`src/rtl/dc303_dump.sv`:
```
// Dump sequencer for the DC303 microcode ROM/PLA. It resets the chip, searches
// for a usable test address, then streams {addr, na, mc} for an address range.
module dc303_dump #(
  parameter logic [4:0] CHIP       = 5'd0,
  parameter logic [9:0] ADDR_FIRST = 10'h080,
  parameter logic [9:0] ADDR_LAST  = 10'h1FF,
  parameter int unsigned HPER      = 1
) (
  input  logic        pin_clk,
  input  logic        pin_rst,
  input  logic        start,
  output logic        busy,
  output logic        done,
  output logic        err,
  output logic [3:0]  taa,
  output logic        res_valid,
  input  logic        res_ready,
  output logic [9:0]  res_addr,
  output logic [9:0]  res_na,
  output logic [15:0] res_mc,
  output logic        dc_clk,
  output logic        dc_rst,
  output logic        dc_ez_n,
  output logic [15:0] dc_ad,
  output logic [15:0] dc_m_out,
  output logic        dc_m_oe,
  input  logic [15:0] dc_m_in
);

  localparam int unsigned HW = (HPER > 1) ? $clog2(HPER) : 1;
  localparam logic [HW-1:0] HLAST = HW'(HPER - 1);

  localparam logic [15:0] NOP   = 16'hD57F;
  localparam logic [15:0] LD    = 16'hD51F;
  localparam logic [15:0] AXT   = 16'hD50F;
  localparam logic [15:0] DUMMY = 16'h8000;
  localparam logic [15:0] KILL  = 16'h07C0;
  localparam logic [15:0] AD_NU = 16'h0001;

  typedef enum logic [2:0] {
    S_IDLE, S_RST, S_SRCH, S_RD_MC, S_RD_NA, S_OUT, S_DONE
  } state_t;

  typedef struct packed {
    logic        clk;
    logic        rst;
    logic        ez_n;
    logic        m_oe;
    logic [15:0] m_out;
    logic [15:0] ad;
  } bus_t;

  function automatic logic [3:0] last_step(input state_t s);
    case (s)
      S_RST:           last_step = 4'd6;
      S_SRCH, S_RD_MC: last_step = 4'd9;
      S_RD_NA:         last_step = 4'd11;
      default:         last_step = 4'd0;
    endcase
  endfunction

  // Bus values for one script step; IDLE/DONE fall through to the reset image.
  function automatic bus_t script(input state_t s, input logic [3:0] step,
                                  input logic [3:0] sel, input logic [9:0] a);
    bus_t b;
    logic [3:0] lst;
    b.clk   = 1'b0;
    b.rst   = 1'b1;
    b.ez_n  = 1'b0;
    b.m_oe  = 1'b0;
    b.m_out = '0;
    b.ad    = '0;
    lst     = last_step(s);
    case (s)
      S_RST: begin
        b.clk  = ~step[0];
        b.rst  = (step != 4'd6);
        b.ez_n = (step == 4'd6);
      end
      S_SRCH, S_RD_MC, S_RD_NA: begin
        b.clk  = ~step[0];
        b.rst  = 1'b0;
        b.m_oe = 1'b1;
        b.ad   = AD_NU;
        if (step == lst) begin
          b.m_oe = 1'b0;
        end else if (step == lst - 4'd1) begin
          b.ez_n = 1'b1;
          if (s == S_SRCH) begin
            b.m_out = 16'hD17F;
          end else begin
            b.ad    = '0;
            b.m_out = (s == S_RD_MC) ? 16'hD51F : 16'hD11F;
          end
        end else begin
          case (step)
            4'd0: b.m_out = LD;
            4'd1: b.m_out = KILL;
            4'd2: b.m_out = NOP;
            4'd3: b.m_out = (s == S_SRCH) ? {5'b0, CHIP, 2'b11, sel}
                                          : {5'b0, CHIP, ~a[9], 1'b1, sel};
            4'd4: b.m_out = AXT;
            4'd5: b.m_out = (s == S_SRCH) ? {12'h083, sel} : 16'h8030;
            4'd6: begin
              if (s == S_SRCH) begin
                b.m_out = NOP;
              end else begin
                b.m_out = AXT;
                b.ad    = {6'b0, a};
              end
            end
            4'd7: b.m_out = DUMMY;
            4'd8: begin
              b.m_out = LD;
              b.ad    = '0;
            end
            default: b.m_out = DUMMY;
          endcase
        end
      end
      default: ;
    endcase
    return b;
  endfunction

  state_t         st_q, st_d;
  logic [3:0]     step_q, step_d;
  logic [HW-1:0]  hcnt_q, hcnt_d;
  logic [3:0]     i_q, i_d;
  logic [9:0]     a_q, a_d;
  logic [3:0]     taa_q, taa_d;
  logic           busy_q, busy_d, done_q, done_d, err_q, err_d;
  logic           rv_q, rv_d;
  logic [9:0]     raddr_q, raddr_d, rna_q, rna_d;
  logic [15:0]    rmc_q, rmc_d;
  bus_t           bus_q, bus_d;
  logic           load;

  always_comb begin
    st_d    = st_q;
    step_d  = step_q;
    hcnt_d  = hcnt_q;
    i_d     = i_q;
    a_d     = a_q;
    taa_d   = taa_q;
    busy_d  = busy_q;
    done_d  = 1'b0;
    err_d   = err_q;
    rv_d    = rv_q;
    raddr_d = raddr_q;
    rna_d   = rna_q;
    rmc_d   = rmc_q;
    load    = 1'b0;
    case (st_q)
      S_IDLE: begin
        if (start) begin
          st_d   = S_RST;
          step_d = '0;
          hcnt_d = '0;
          busy_d = 1'b1;
          err_d  = 1'b0;
          load   = 1'b1;
        end
      end
      S_RST, S_SRCH, S_RD_MC, S_RD_NA: begin
        if (hcnt_q != HLAST) begin
          hcnt_d = hcnt_q + HW'(1);
        end else begin
          hcnt_d = '0;
          load   = 1'b1;
          if (step_q != last_step(st_q)) begin
            step_d = step_q + 4'd1;
          end else begin
            step_d = '0;
            case (st_q)
              S_RST: begin
                st_d = S_SRCH;
                i_d  = 4'd1;
              end
              S_SRCH: begin
                if (dc_m_in[9:0] == 10'h1FF) begin
                  taa_d = i_q;
                  a_d   = ADDR_FIRST;
                  st_d  = S_RD_MC;
                end else if (i_q == 4'd15) begin
                  err_d  = 1'b1;
                  busy_d = 1'b0;
                  done_d = 1'b1;
                  st_d   = S_DONE;
                end else begin
                  i_d = i_q + 4'd1;
                end
              end
              S_RD_MC: begin
                rmc_d = dc_m_in;
                st_d  = S_RD_NA;
              end
              default: begin
                // Bus stays frozen on the last RD_NA step while the result waits.
                rna_d   = dc_m_in[9:0];
                raddr_d = a_q;
                rv_d    = 1'b1;
                load    = 1'b0;
                st_d    = S_OUT;
              end
            endcase
          end
        end
      end
      S_OUT: begin
        if (res_ready) begin
          rv_d   = 1'b0;
          step_d = '0;
          hcnt_d = '0;
          load   = 1'b1;
          if (a_q == ADDR_LAST) begin
            busy_d = 1'b0;
            done_d = 1'b1;
            st_d   = S_DONE;
          end else begin
            a_d  = a_q + 10'd1;
            st_d = S_RD_MC;
          end
        end
      end
      default: begin
        st_d = S_IDLE;
        load = 1'b1;
      end
    endcase
    bus_d = load ? script(st_d, step_d, (st_d == S_SRCH) ? i_d : taa_d, a_d)
                 : bus_q;
  end

  always_ff @(posedge pin_clk) begin
    if (pin_rst) begin
      st_q       <= S_IDLE;
      step_q     <= '0;
      hcnt_q     <= '0;
      i_q        <= '0;
      a_q        <= '0;
      taa_q      <= '0;
      busy_q     <= 1'b0;
      done_q     <= 1'b0;
      err_q      <= 1'b0;
      rv_q       <= 1'b0;
      raddr_q    <= '0;
      rna_q      <= '0;
      rmc_q      <= '0;
      bus_q.clk  <= 1'b0;
      bus_q.rst  <= 1'b1;
      bus_q.ez_n <= 1'b0;
      bus_q.m_oe <= 1'b0;
      bus_q.m_out <= '0;
      bus_q.ad   <= '0;
    end else begin
      st_q    <= st_d;
      step_q  <= step_d;
      hcnt_q  <= hcnt_d;
      i_q     <= i_d;
      a_q     <= a_d;
      taa_q   <= taa_d;
      busy_q  <= busy_d;
      done_q  <= done_d;
      err_q   <= err_d;
      rv_q    <= rv_d;
      raddr_q <= raddr_d;
      rna_q   <= rna_d;
      rmc_q   <= rmc_d;
      bus_q   <= bus_d;
    end
  end

  assign busy      = busy_q;
  assign done      = done_q;
  assign err       = err_q;
  assign taa       = taa_q;
  assign res_valid = rv_q;
  assign res_addr  = raddr_q;
  assign res_na    = rna_q;
  assign res_mc    = rmc_q;
  assign dc_clk    = bus_q.clk;
  assign dc_rst    = bus_q.rst;
  assign dc_ez_n   = bus_q.ez_n;
  assign dc_m_oe   = bus_q.m_oe;
  assign dc_m_out  = bus_q.m_out;
  assign dc_ad     = bus_q.ad;

endmodule

```
`config.mk`:
```
export PLATFORM = ihp-sg13g2
export DESIGN_NAME = dc303_dump
export DESIGN_NICKNAME = d
export VERILOG_FILES = /design/src/rtl/dc303_dump.sv
export SDC_FILE = /design/constraint.sdc
export NUM_CORES = 1
export LEC_CHECK = 0
export ABC_AREA = 1
export BUFFER_PORTS_ARGS = -buffer_cell sg13g2_buf_2
export CAP_MARGIN = 10
export CORE_ASPECT_RATIO = 0.75
export CORE_MARGIN = 25
export CORE_UTILIZATION = 45
export CTS_CLUSTER_SIZE = 8
export DETAILED_ROUTE_END_ITERATION = 6
export GPL_TIMING_DRIVEN = 0
export HOLD_SLACK_MARGIN = 0.12
export PLACE_DENSITY_LB_ADDON = 0.05
export SLEW_MARGIN = 10
export SYNTH_ARGS = -nofsm -noshare
export SYNTH_HDL_FRONTEND = slang
export SYNTH_SLANG_ARGS = --single-unit
```
`constraint.sdc`:
```
create_clock -name pin_clk -period 3.25 [get_ports pin_clk]
set_input_delay 0.65 -clock pin_clk [delete_from_list [all_inputs] [get_ports pin_clk]]
set_output_delay 0.65 -clock pin_clk [all_outputs]
set_load 0.02 [all_outputs]
```
# After elaboration in Yosys (flattened, before gate mapping)

Index checks and enable logic that the tools add are counted.

Add/sub/neg operators: 5
$mul: 0
Div/mod/pow operators: 0
$lt $le $gt $ge: 0
Equal/unequal tests: 32
Shift-type cells: 0
Mux-type cells: 90
Bitwise gates (word level): 5
Reductions and logical operators: 17

Operators by type and width:

| operator                                                               | count |
|---|---|
| 16-bit one-hot mux with 7 select lines                                 | 1 |
| 10-bit 2-to-1 mux                                                      | 7 |
| 4-bit 2-to-1 mux                                                       | 17 |
| 32-bit 2-to-1 mux                                                      | 2 |
| 10-bit one-hot mux with 2 select lines                                 | 2 |
| 4-bit one-hot mux with 3 select lines                                  | 3 |
| 1-bit 2-to-1 mux                                                       | 35 |
| 33-bit 2-to-1 mux                                                      | 1 |
| 11-bit 2-to-1 mux                                                      | 2 |
| 3-bit 2-to-1 mux                                                       | 7 |
| 10-bit by 9-bit equality test with 1-bit output, second input constant | 2 |
| 2-bit != test, second input constant                                   | 9 |
| 3-bit one-hot mux with 3 select lines                                  | 2 |
| 16-bit 2-to-1 mux                                                      | 1 |
| 3-bit by 2-bit equality test with 1-bit output, second input constant  | 4 |
| 4-bit by 3-bit equality test with 1-bit output, second input constant  | 3 |
| 10-bit by 1-bit adder with 10-bit output, second input constant        | 1 |
| 3-bit equality test, second input constant                             | 3 |
| 1-bit one-hot mux with 3 select lines                                  | 3 |
| 9-bit AND reduction                                                    | 1 |
| 4-bit by 1-bit adder with 4-bit output, second input constant          | 2 |
| 4-bit by 2-bit equality test with 1-bit output, second input constant  | 2 |
| 4-bit equality test                                                    | 2 |
| 4-bit equality test, second input constant                             | 2 |
| 23 further kinds                                                       | 35 |

Register bits: 102
Latch bits: 0
Memory bits (writable): 0
ROM bits: 0
Input port bits: 20
Output and inout bits: 80
Logic and storage cells: 168
Memories: 0

# Logic depth before layout (Yosys ltp)

Gate-level depths: netlist of the first run.

Depth in word-level cells: 17
Depth in mapped cells: 24

# Worst setup path before layout of the first run

Ideal clock, no wire load.

Kind: input -> register
From: input res_ready
To: register bus_q, in the netlist dc_ad[7]
Arrival time: 2.193 ns
Required time: 3.132 ns
Path slack: 0.939 ns
Stages on the path: 21
Path buffers: 1
Cells stage by stage: nand3_1 nor2_2 inv_1 nor2_2 inv_1 nor2_1 inv_1 nor2_1 nor2_1 nand2_2 nand3_1 nand2_2 nand2_2 nand2_1 nand2_2 nor2_2 nor2_2 and2_1 buf_8 nand2_2 nand2_2

Word-level cells in the longest chain between the ends: 10
Elaborated cells between the ends (all ways): 25

RTL lines:

| item                                                                     | line        | source |
|---|---|---|
| start, declared                                                          | 17          | `input logic res_ready,` |
| 3-bit 2-to-1 mux                                                         | 211         | `if (res_ready) begin` |
| 3-bit one-hot mux with 3 select lines                                    | 154         | `case (st_q)` |
| 3-bit by 2-bit equality test with 1-bit output, on equally long branches | 54, 74, 105 |  |
| 2-bit OR reduction                                                       | 54          | `case (s)` |
| 4-bit one-hot mux with 3 select lines                                    | 54          |  |
| 4-bit by 1-bit subtractor with 4-bit output                              | 87          | `end else if (step == lst - 4'd1) begin` |
| 4-bit equality test                                                      | 87          |  |
| 32-bit 2-to-1 mux                                                        | 87          |  |
| 32-bit 2-to-1 mux                                                        | 85          | `if (step == lst) begin` |
| 33-bit 2-to-1 mux                                                        | 74          | `case (s)` |
| end signal, assigned                                                     | 270         | `bus_q <= bus_d;` |
| end, declared                                                            | 136         | `bus_t bus_q, bus_d;` |

Parallel ways exist; a longest one is shown, timed or not.
A chain may end at the register's enable or synchronous reset.

# Worst setup path in the final report of the first run

From: register st_q[0]
To: register bus_q, in the netlist dc_ad[8]

Word-level cells in the longest chain between the ends: 17
Elaborated cells between the ends (all ways): 49

RTL lines:

| item                                                                     | line         | source |
|---|---|---|
| start, declared                                                          | 126          | `state_t st_q, st_d;` |
| start signal, assigned                                                   | 257          | `st_q <= st_d;` |
| 3-bit by 2-bit equality test with 1-bit output                           | 54, 154, 175 |  |
| 2-bit OR reduction                                                       | 54           |  |
| 4-bit one-hot mux with 3 select lines                                    | 54           |  |
| 4-bit 2-to-1 mux                                                         | 166          | `if (hcnt_q != HLAST) begin` |
| 4-bit 2-to-1 mux                                                         | 154          |  |
| 4-bit != test                                                            | 171          | `if (step_q != last_step(st_q)) begin` |
| 3-bit 2-to-1 mux                                                         | 171          |  |
| 3-bit 2-to-1 mux                                                         | 166          |  |
| 3-bit one-hot mux with 3 select lines                                    | 154          |  |
| 3-bit by 2-bit equality test with 1-bit output, on equally long branches | 54, 74, 105  |  |
| 2-bit OR reduction                                                       | 54           |  |
| 4-bit one-hot mux with 3 select lines                                    | 54           |  |
| 4-bit by 1-bit subtractor with 4-bit output                              | 87           |  |
| 4-bit equality test                                                      | 87           |  |
| 32-bit 2-to-1 mux                                                        | 87           |  |
| 32-bit 2-to-1 mux                                                        | 85           |  |
| 33-bit 2-to-1 mux                                                        | 74           |  |

Parallel ways exist; a longest one is shown, timed or not. The select of a mux whose other input is x is not followed.

==> results.yml, run 1 <==
global_route:
  grt_pass1_vias: 4732
  grt_usage_pct: 7.48
  grt_max_degree: 17
  grt_antenna_before_repair: 0
  grt_pass1_wl_um: 31400
  global_route.overflow_total: 0
floorplan:
  dieArea_sq_um: 36800
  die_h_um: 173
  io-pin-count: 100
  die_x_um: 213
  core_area_sq_um: 19700
  row_count: 32
  initial_utilization_pct: 45.8
  nWellTaps: 0
timing:
  fin_skew_ps: 3.69
  fmax_mhz: 351
  rsz0062_at_grt: "no"
  tightest_slew_ps: 324
  max-slew-margin-rel_pct: 87.1
  setup_violations: 0
  fanout_violations: 1
  timing.final.crit_share_pct: 87.6
  setup-tns-final_ps: 0
  slew_viol_final: 0
  fin_ws_ps: 402
  period_minus_slack_ps: 2850
  hold_viol: 0
clock_network:
  clock_latency_ps: 290
  cts_tree: "built"
  cts_setup_buffers: 0
  cts_root_buffer: "buf_8"
  clock_path_buffers: 2
  ctsResizeCount: 0
  clock-sinks: 92
  clk_pin_slew_ps: 30
  htreeDepth: 4
  ctsHoldBuffers: 0
  numCtsBuffers: 17
synth:
  netlist_area_sq_um: 9010
  ys_ff_latch: 92
  yosysUniqueCellTypes: 33
  postSynthAreaPerCell_sq_um: 14.3
  synth.yosys.seq_area_share_pct: 50.0
  syn_inst: 632
  synth_top_area_cell: "dfrbpq_1"
  synth.top_cell.area_share_pct: 50.0
  yosys-top-cells-area: "dfrbpq_1, a21oi_1, nand2_1, o21ai_1, inv_1"
  ys_warn_count: 1
placement:
  dpl_cell_area_sq_um: 10700
  dp_slack_ps: 179
  gp_congestion: 0.527
  port_buffers: 91
  hpwl_um: 16900
detailed_routing:
  drt_iter0_drc: 206
  wl_metal2_um: 10100
  routed_wl_um: 20400
  top_layer_used: "Metal4"
  final_antenna_net_count: 0
  wire_per_inst_um: 23.7
  vias: 4539
  dr_wl_metal4_um: 415
  drt-vias-per-instance: 5.27
  drc_errors: 0
  dr_wl_metal3_um: 9940
  drtPass1Iterations: 4
power_and_ir_drop:
  cellLeakagePower_uw: 0.570
  vdd_drop_max_mv: 10.7
  power-per-cell-area_nw_per_um2: 342
setup_path:
  required_ps: 3430
  cp-end-kind: "flip-flop"
  worstPathMaxFanout: 8
  crit_type: "flip-flop to flip-flop"
  critPathArrivalTime_ps: 3020
  cp-start-kind: "flip-flop"
status:
  status: "finished, violations left"
  violations: "max-fanout violations"
finish:
  fin_util_pct: 58.2
  fin_area_sq_um: 11500
  area_delta_synth_final_pct: 27.1
  diodes: 0
  mostFrequentLayoutCells: "inv_1, buf_2, dfrbpq_1, tiehi, nand2_1"
  n_fill_cell: 1116
  layout_commonest_cell: "inv_1"
  fin_nets: 879
  layout-drive-gt1-share_pct: 18.9
min_path:
  hp-class: "flip-flop to flip-flop"
flow_run:
  cap_violations: 0
==> cells by family after synthesis <==
logic type	Yosys count	synth area share, %
AND/OR/NAND/NOR	246	23.2
AO/OA/AOI/OAI	149	15.4
flip-flops	92	50.0
other	2	0.161
multiplexers	3	0.604
buffers and inverters	134	9.59
XOR/XNOR	6	0.967
==> final cells by class <==
type	count	area [sq um]	area share, %
clock inverter	4	21.8	0.190
timing repair buffer	111	971	8.47
buffer	33	292	2.55
clock buffer	17	749	6.54
tie	99	719	6.27
sequential	92	4510	39.3
multi-input combinational	404	3620	31.6
inverter	101	572	4.99
==> worst paths after layout <==
kind / startpoint / end / slack (ps) / cells past startpoint
max: st_q[0] / dc_ad[8] / 400 / 23
min: res_mc[15] / res_mc[15] / 290 / 2
max reg2reg: st_q[0] / dc_ad[8] / 400 / 23
min reg2reg: res_mc[15] / res_mc[15] / 290 / 2
==> cell usage after synthesis, drive strengths merged <==
master / n
a221oi: 2
nand3: 22
and2: 3
tielo: 1
tiehi: 1
nand3b: 2
nand2b: 5
nor2b: 11
xor2: 1
xnor2: 5
a21oi: 74
buf: 33
nor4: 6
dfrbpq: 92
nand2: 109
a22oi: 12
nand4: 4
nor2: 73
a21o: 2
nor3: 10
inv: 101
and3: 1
mux2: 3
o21ai: 59
==> through the flow <==
step,hold slack [ps],cells,total power [uW]
final,286,861,3920
after global routing,300,861,4120
after CTS,288,861,3940
after detailed placement,278,840,2840
after global placement,276,820,2800
after floorplan,303,729,2490
==> power by group <==
group / switching, uW / internal [uW]
sequential: 49.9 / 1750
combinational: 704 / 334
clock: 348 / 740
total: 1100 / 2820
==> registers in the layout, indices dropped and copies added (netlist names) <==
signal	flops
done	1
st_q	3
dc_m_out	13
dc_ez_n	1
res_addr	10
err	1
dc_ad	10
busy	1
a_q	10
dc_clk	1
res_na	10
step_q	4
res_mc	16
dc_rst	1
dc_m_oe	1
i_q	4
res_valid	1
taa	4
==> critical path, stage by stage, from the launching register on <==
cell and delay (ps):
dfrbpq_1 230, inv_2 90, nand3_1 120, nand2_2 90, o21ai_1 270, nand3_1 220, nor2b_1 90, buf_2 100
buf_1 190, nor2_1 80, nor2b_1 70, nor2b_1 50, nand3_1 100, nand2_2 110, nand2_2 50, nand2_1 60
nand2_2 40, nor2_2 80, nor2_2 130, and2_1 140, buf_8 80, buf_1 200, nand2_2 90, nand2_2 30
==> routing by layer <==
layer | vias up | track usage (%)
Metal5 | - | 0
Metal4 | 0 | 0.0245
Metal3 | 95 | 13.3
Metal2 | 1997 | 17.0
Metal1 | 2447 | -
(Power assumes the default switching activity.)
==> inputs of run 2 (changes only) <==
- CORE_ASPECT_RATIO: 0.75 -> 1.4
==> run 2 against run 1 <==
Against the previous run: the flow still finishes with violations (max-fanout violations); critical path depth unchanged; largest cell class unchanged; via count increased by 1.3%; total power decreased by 0.35%; largest power group unchanged; clock power about the same; global-route usage decreased by 0.12 points; register-to-register slack improved by 140 ps; count of clock-buffer cells in the layout unchanged; cell count unchanged; critical endpoint is now dc_ad[1].
==> results.yml, run 2 (synthesis gave the netlist of run 1 again) <==
floorplan:
  row_count: 43
  core_area_sq_um: 19300
  io-pin-count: 100
  initial_utilization_pct: 46.6
  nWellTaps: 0
  die_x_um: 170
  die_h_um: 217
  dieArea_sq_um: 36900
global_route:
  global_route.overflow_total: 0
  grt_pass1_wl_um: 30600
  grt_max_degree: 17
  grt_antenna_before_repair: 0
  grt_usage_pct: 7.37
  grt_pass1_vias: 4628
clock_network:
  numCtsBuffers: 17
  ctsHoldBuffers: 0
  clock_path_buffers: 2
  htreeDepth: 4
  cts_tree: "built"
  clock-sinks: 92
  cts_root_buffer: "buf_8"
  clk_pin_slew_ps: 30
  ctsResizeCount: 0
  cts_setup_buffers: 0
  clock_latency_ps: 300
finish:
  largest_reg_flops: 16
  diodes: 0
  stdcell_count: 861
  mostFrequentLayoutCells: "inv_1, buf_2, dfrbpq_1, tiehi, nand2_1"
  layout_commonest_cell: "inv_1"
  fin_nets: 879
  layout-drive-gt1-share_pct: 18.9
  area_delta_synth_final_pct: 27.1
  fin_util_pct: 59.2
detailed_routing:
  drt_iter0_drc: 259
  wire_per_inst_um: 23.1
  vias: 4599
  final_antenna_net_count: 0
  routed_wl_um: 19800
  drtPass1Iterations: 4
  drt-vias-per-instance: 5.34
  drc_errors: 0
timing:
  tightest_slew_ps: 336
  fmax_mhz: 357
  setup_violations: 0
  rsz0062_at_grt: "no"
  hold-worst-slack_ps: 285
  hold_viol: 0
  period_minus_slack_ps: 2800
  setup-tns-final_ps: 0
  fin_ws_ps: 450
  max-slew-margin-rel_pct: 86.6
  timing.final.crit_share_pct: 86.2
  slew_viol_final: 0
  fanout_violations: 1
  fin_skew_ps: 4.47
setup_path:
  critical_path.slowest_cell: "nor2_1"
  reg2reg_slack_ps: 540
  crit_type: "primary input to flip-flop"
  crit_chain: "buf_2 -> nand3_1 -> nor2_2 -> inv_1 -> nor2_2 -> inv_1 -> nor2_1 -> inv_1 -> nor2_1 -> nor2_1 -> nand2_2 -> nand3_1 -> nand2_2 -> nand2_2 -> nand2_1 -> nand2_2 -> nor2_2 -> nor2_2 -> and2_1 -> buf_8 -> buf_1 -> nand2_2 -> nand2_2"
  cp-end-kind: "flip-flop"
  max_stage_delay_ps: 270
  r2r_end: "dc_ad[1]"
  worstPathMaxFanout: 8
  r2r_cells: 20
  cp-start-kind: "primary input"
  reg2reg_from: "st_q[0]"
  critPathArrivalTime_ps: 2980
  cpMostUsedCell: "nand2_2"
  required_ps: 3430
power_and_ir_drop:
  power-per-cell-area_nw_per_um2: 341
  power_frac_comb_pct: 26.2
  p_int_uw: 2820
  p_sw_uw: 1090
  switching_share_pct: 27.8
  vdd_drop_max_mv: 9.80
  seqPwrFrac_pct: 46.0
  cellLeakagePower_uw: 0.546
  power.share.clock_pct: 27.8
min_path:
  hp-class: "flip-flop to flip-flop"
  hold_end: "res_mc[12]"
  holdPathStages: 2
  hold_path_startpoint: "res_mc[12]"
status:
  violations: "max-fanout violations"
  status: "finished, violations left"
placement:
  hpwl_um: 16500
  numPlacedInstances: 840
  gp_congestion: 0.544
  port_buffers: 91
  dp_slack_ps: 167
flow_run:
  cap_violations: 0
## run 2: cell counts in the layout (fill, tap and decap cells not counted)
No cell type changed its count.
## run 2: worst max path at each step
stage	start	to	slack [ps]	depth (start not counted)
2_1_floorplan	res_ready	dc_ad[7]	940	21
3_3_place_gp	res_ready	dc_m_out[0]	430	22
3_5_place_dp	res_ready	dc_ad[1]	170	23
4_1_cts	res_ready	dc_ad[1]	480	23
5_1_grt	dc_m_in[9]	dc_m_out[0]	230	20
6_report	res_ready	dc_ad[1]	450	23
## run 2: cell type report
cell class                 instances  area (sq um)
clock inverter                     4          21.8
timing repair buffer             111           971
sequential                        92          4510
clock buffer                      17           749
buffer                            33           292
tie                               99           719
fill                            1110          7890
inverter                         101           572
multi-input combinational        404          3620
## run 2: through the flow
step                      area (sq um)  total power [uW]
after global routing             11500              4100
final                            11500              3910
after detailed placement         10700              2830
after CTS                        11500              3930
after floorplan                   9710              2490
after global placement           10500              2790
## run 2: power groups by stage
stage / sequential [uW] / clock, uW / combinational (uW)
CTS: 1800 / 1110 / 1030
detailed placement: 1810 / 0 / 1020
global placement: 1810 / 0 / 989
floorplan: 1880 / 0 / 617
finish: 1800 / 1090 / 1020
global route: 1810 / 1150 / 1140
## run 2: routing by layer
| layer | routed length [um] | part of all wire, % | track usage, % |
|---|---|---|---|
| Metal5 | 0 | 0 | 0 |
| Metal4 | 708 | 3.6 | 0.0359 |
| Metal3 | 8170 | 41 | 10.9 |
| Metal2 | 11000 | 55 | 19.5 |
## run 2: worst max-delay path: cells and delay by family
family	cells	cell delay, ps
buffers and inverters	6	520
and+or+nand+nor	17	1800
==> inputs of run 3 (changes only) <==
- ABC_AREA: 1 -> default
==> run 3 against run 2 <==
Against the previous run: the flow still finishes with violations (max-fanout violations); first-iteration DRC count fell by 0.39%; via count increased by 7.3%; total power decreased by 30%; die area increased by 2.7%; area after synthesis is 3.7% higher; setup slack improved by 310 ps; critical path depth is 8 lower; routed wire length up 10%; global-route usage rose by 0.53 points; largest cell class unchanged.
==> results.yml, run 3 <==
synth:
  ys_ff_latch: 92
  synth_top_area_cell: "dfrbpq_1"
  yosysUniqueCellTypes: 38
  synth_comb_area_leader: "simple AND/OR/NAND/NOR gates"
  synth_simple_gate_area_share_pct: 23.1
  synth.area.mux_share_pct: 1.98
  synth_compound_area_share_pct: 17.7
  postSynthAreaPerCell_sq_um: 15.2
  synth.yosys.seq_area_share_pct: 48.2
  netlist_area_sq_um: 9340
  syn_inst: 613
  synth.top_cell.area_share_pct: 48.2
  yosysMostFrequentCell: "dfrbpq_1"
  yosys.area_share.xor_xnor_pct: 1.24
  synthTopCellsByCount: "dfrbpq_1, nand2_1, a21oi_1"
  yosys-top-cells-area: "dfrbpq_1, a21oi_1, nand2_1, o21ai_1, nand2b_1"
  ys_warn_count: 1
  yosys_most_used_dff: "dfrbpq_1"
timing:
  hold-worst-slack_ps: 285
  fin_ws_ps: 756
  tightest_slew_ps: 317
  hold_viol: 0
  max-slew-margin-rel_pct: 87.3
  fmax_mhz: 401
  fin_skew_ps: 12.6
  fanout_violations: 1
  timing.final.crit_share_pct: 76.7
  period_minus_slack_ps: 2490
  rsz0062_at_grt: "no"
  slew_viol_final: 0
  setup_violations: 0
  setup-tns-final_ps: 0
detailed_routing:
  drtPass1Iterations: 4
  vias: 4936
  drt_iter0_drc: 258
  dr_wl_metal3_um: 8900
  dr_wl_metal4_um: 1170
  wire_per_inst_um: 25.7
  final_antenna_net_count: 0
  drt-vias-per-instance: 5.79
  drc_errors: 0
  wl_metal2_um: 11800
  routed_wl_um: 21900
finish:
  layout-drive-gt1-share_pct: 17.1
  area_delta_synth_final_pct: 27.0
  diodes: 0
  largest_reg_flops: 16
  mostFrequentLayoutCells: "buf_2, dfrbpq_1, tiehi"
  fin_util_pct: 59.0
  layout_commonest_cell: "buf_2"
  fin_nets: 870
flow_run:
  cap_violations: 0
setup_path:
  cp-start-kind: "primary input"
  crit_chain: "buf_2 -> nand4_1 -> or4_1 -> and2_2 -> and2_1 -> buf_4 -> a21oi_1 -> nand3_1 -> buf_2 -> buf_4 -> buf_1 -> o21ai_1 -> nand3_1 -> a221oi_1 -> a21o_1"
  crit_type: "primary input to flip-flop"
  critPathArrivalTime_ps: 2680
  worstPathMaxFanout: 8
  cp-end-kind: "flip-flop"
  required_ps: 3430
  critical_path.slowest_cell: "or4_1"
  max_stage_delay_ps: 280
clock_network:
  ctsHoldBuffers: 0
  clock-sinks: 92
  clk_pin_slew_ps: 30
  numCtsBuffers: 17
  cts_root_buffer: "buf_8"
  cts_setup_buffers: 0
  htreeDepth: 4
  cts_tree: "built"
  ctsResizeCount: 0
  clock_path_buffers: 2
  clock_latency_ps: 300
placement:
  port_buffers: 91
  dp_slack_ps: 452
  hpwl_um: 18100
  gp_congestion: 0.562
floorplan:
  die_h_um: 220
  core_area_sq_um: 20100
  io-pin-count: 100
  dieArea_sq_um: 37900
  row_count: 44
  nWellTaps: 0
  initial_utilization_pct: 46.4
  die_x_um: 172
global_route:
  grt_usage_pct: 7.90
  grt_pass1_vias: 4808
  global_route.overflow_total: 0
  grt_antenna_before_repair: 0
  grt_pass1_wl_um: 33000
  grt_max_degree: 17
status:
  violations: "max-fanout violations"
  status: "finished, violations left"
power_and_ir_drop:
  cellLeakagePower_uw: 0.574
  power-per-cell-area_nw_per_um2: 231
  vdd_drop_max_mv: 13.5
  fin_total_pwr_uw: 2750
min_path:
  hp-class: "flip-flop to flip-flop"
==> run 3: changes by cell type after synthesis, sizes merged, moves of 8 or more <==
cell    change
nand2b     +27
or2        +10
nand3      -13
inv        -75
nand2      -26
and2       +18
a21o       +10
nor2       -32
buf        +27
o21ai      -13
a21oi       +8
==> run 3: final cells by class <==
| cell class | count | area [sq um] |
|---|---|---|
| fill | 1125 | 8260 |
| sequential | 92 | 4510 |
| multi-input combinational | 433 | 4110 |
| timing repair buffer | 121 | 1040 |
| clock buffer | 17 | 749 |
| tie | 99 | 719 |
| buffer | 60 | 570 |
| inverter | 26 | 142 |
| clock inverter | 4 | 21.8 |
==> run 3: where the power goes <==
group / internal (uW) / switching [uW]
Sequential: 1540 / 2.79
Clock: 740 / 342
Combinational: 37.3 / 82.6
Total: 2320 / 428
==> run 3: cell families (layout without fill, tap and decap cells) <==
kind of cell	Yosys count	count (layout)
AND/OR/NAND/NOR	248	248
AO/OA/AOI/OAI	167	167
flip-flops	92	92
buffers and inverters	86	228
multiplexers	10	10
XOR/XNOR	8	8
other	2	99
==> run 3: critical path: cells and delay by family <==
family,cells,cell delay [ps]
buf+inv,5,550
simple gates,6,850
compound gates,4,620
==> run 3: worst paths after layout <==
path	from	endpoint	slack [ps]	cells after the start
worst min-delay path	dc_m_out[6]	dc_m_out[6]	290	2
worst max register to register	st_q[1]	dc_m_out[5]	810	17
worst min register to register	dc_m_out[6]	dc_m_out[6]	290	2
worst max-delay path	dc_m_in[7]	dc_m_out[5]	760	15
==> run 3: per-layer routing <==
| metal | GRT usage, % | part of all wire [%] |
|---|---|---|
| Metal4 | 0.592 | 5.3 |
| Metal3 | 11.2 | 41 |
| Metal2 | 20.8 | 54 |
| Metal5 | 0 | 0.091 |
==> run 3: stage by stage <==
step           std cells  instance area (sq um)
4_1_cts              852                  11900
5_1_grt              852                  11900
3_3_place_gp         801                  10900
6_report             852                  11900
3_5_place_dp         831                  11100
2_1_floorplan        710                  10000
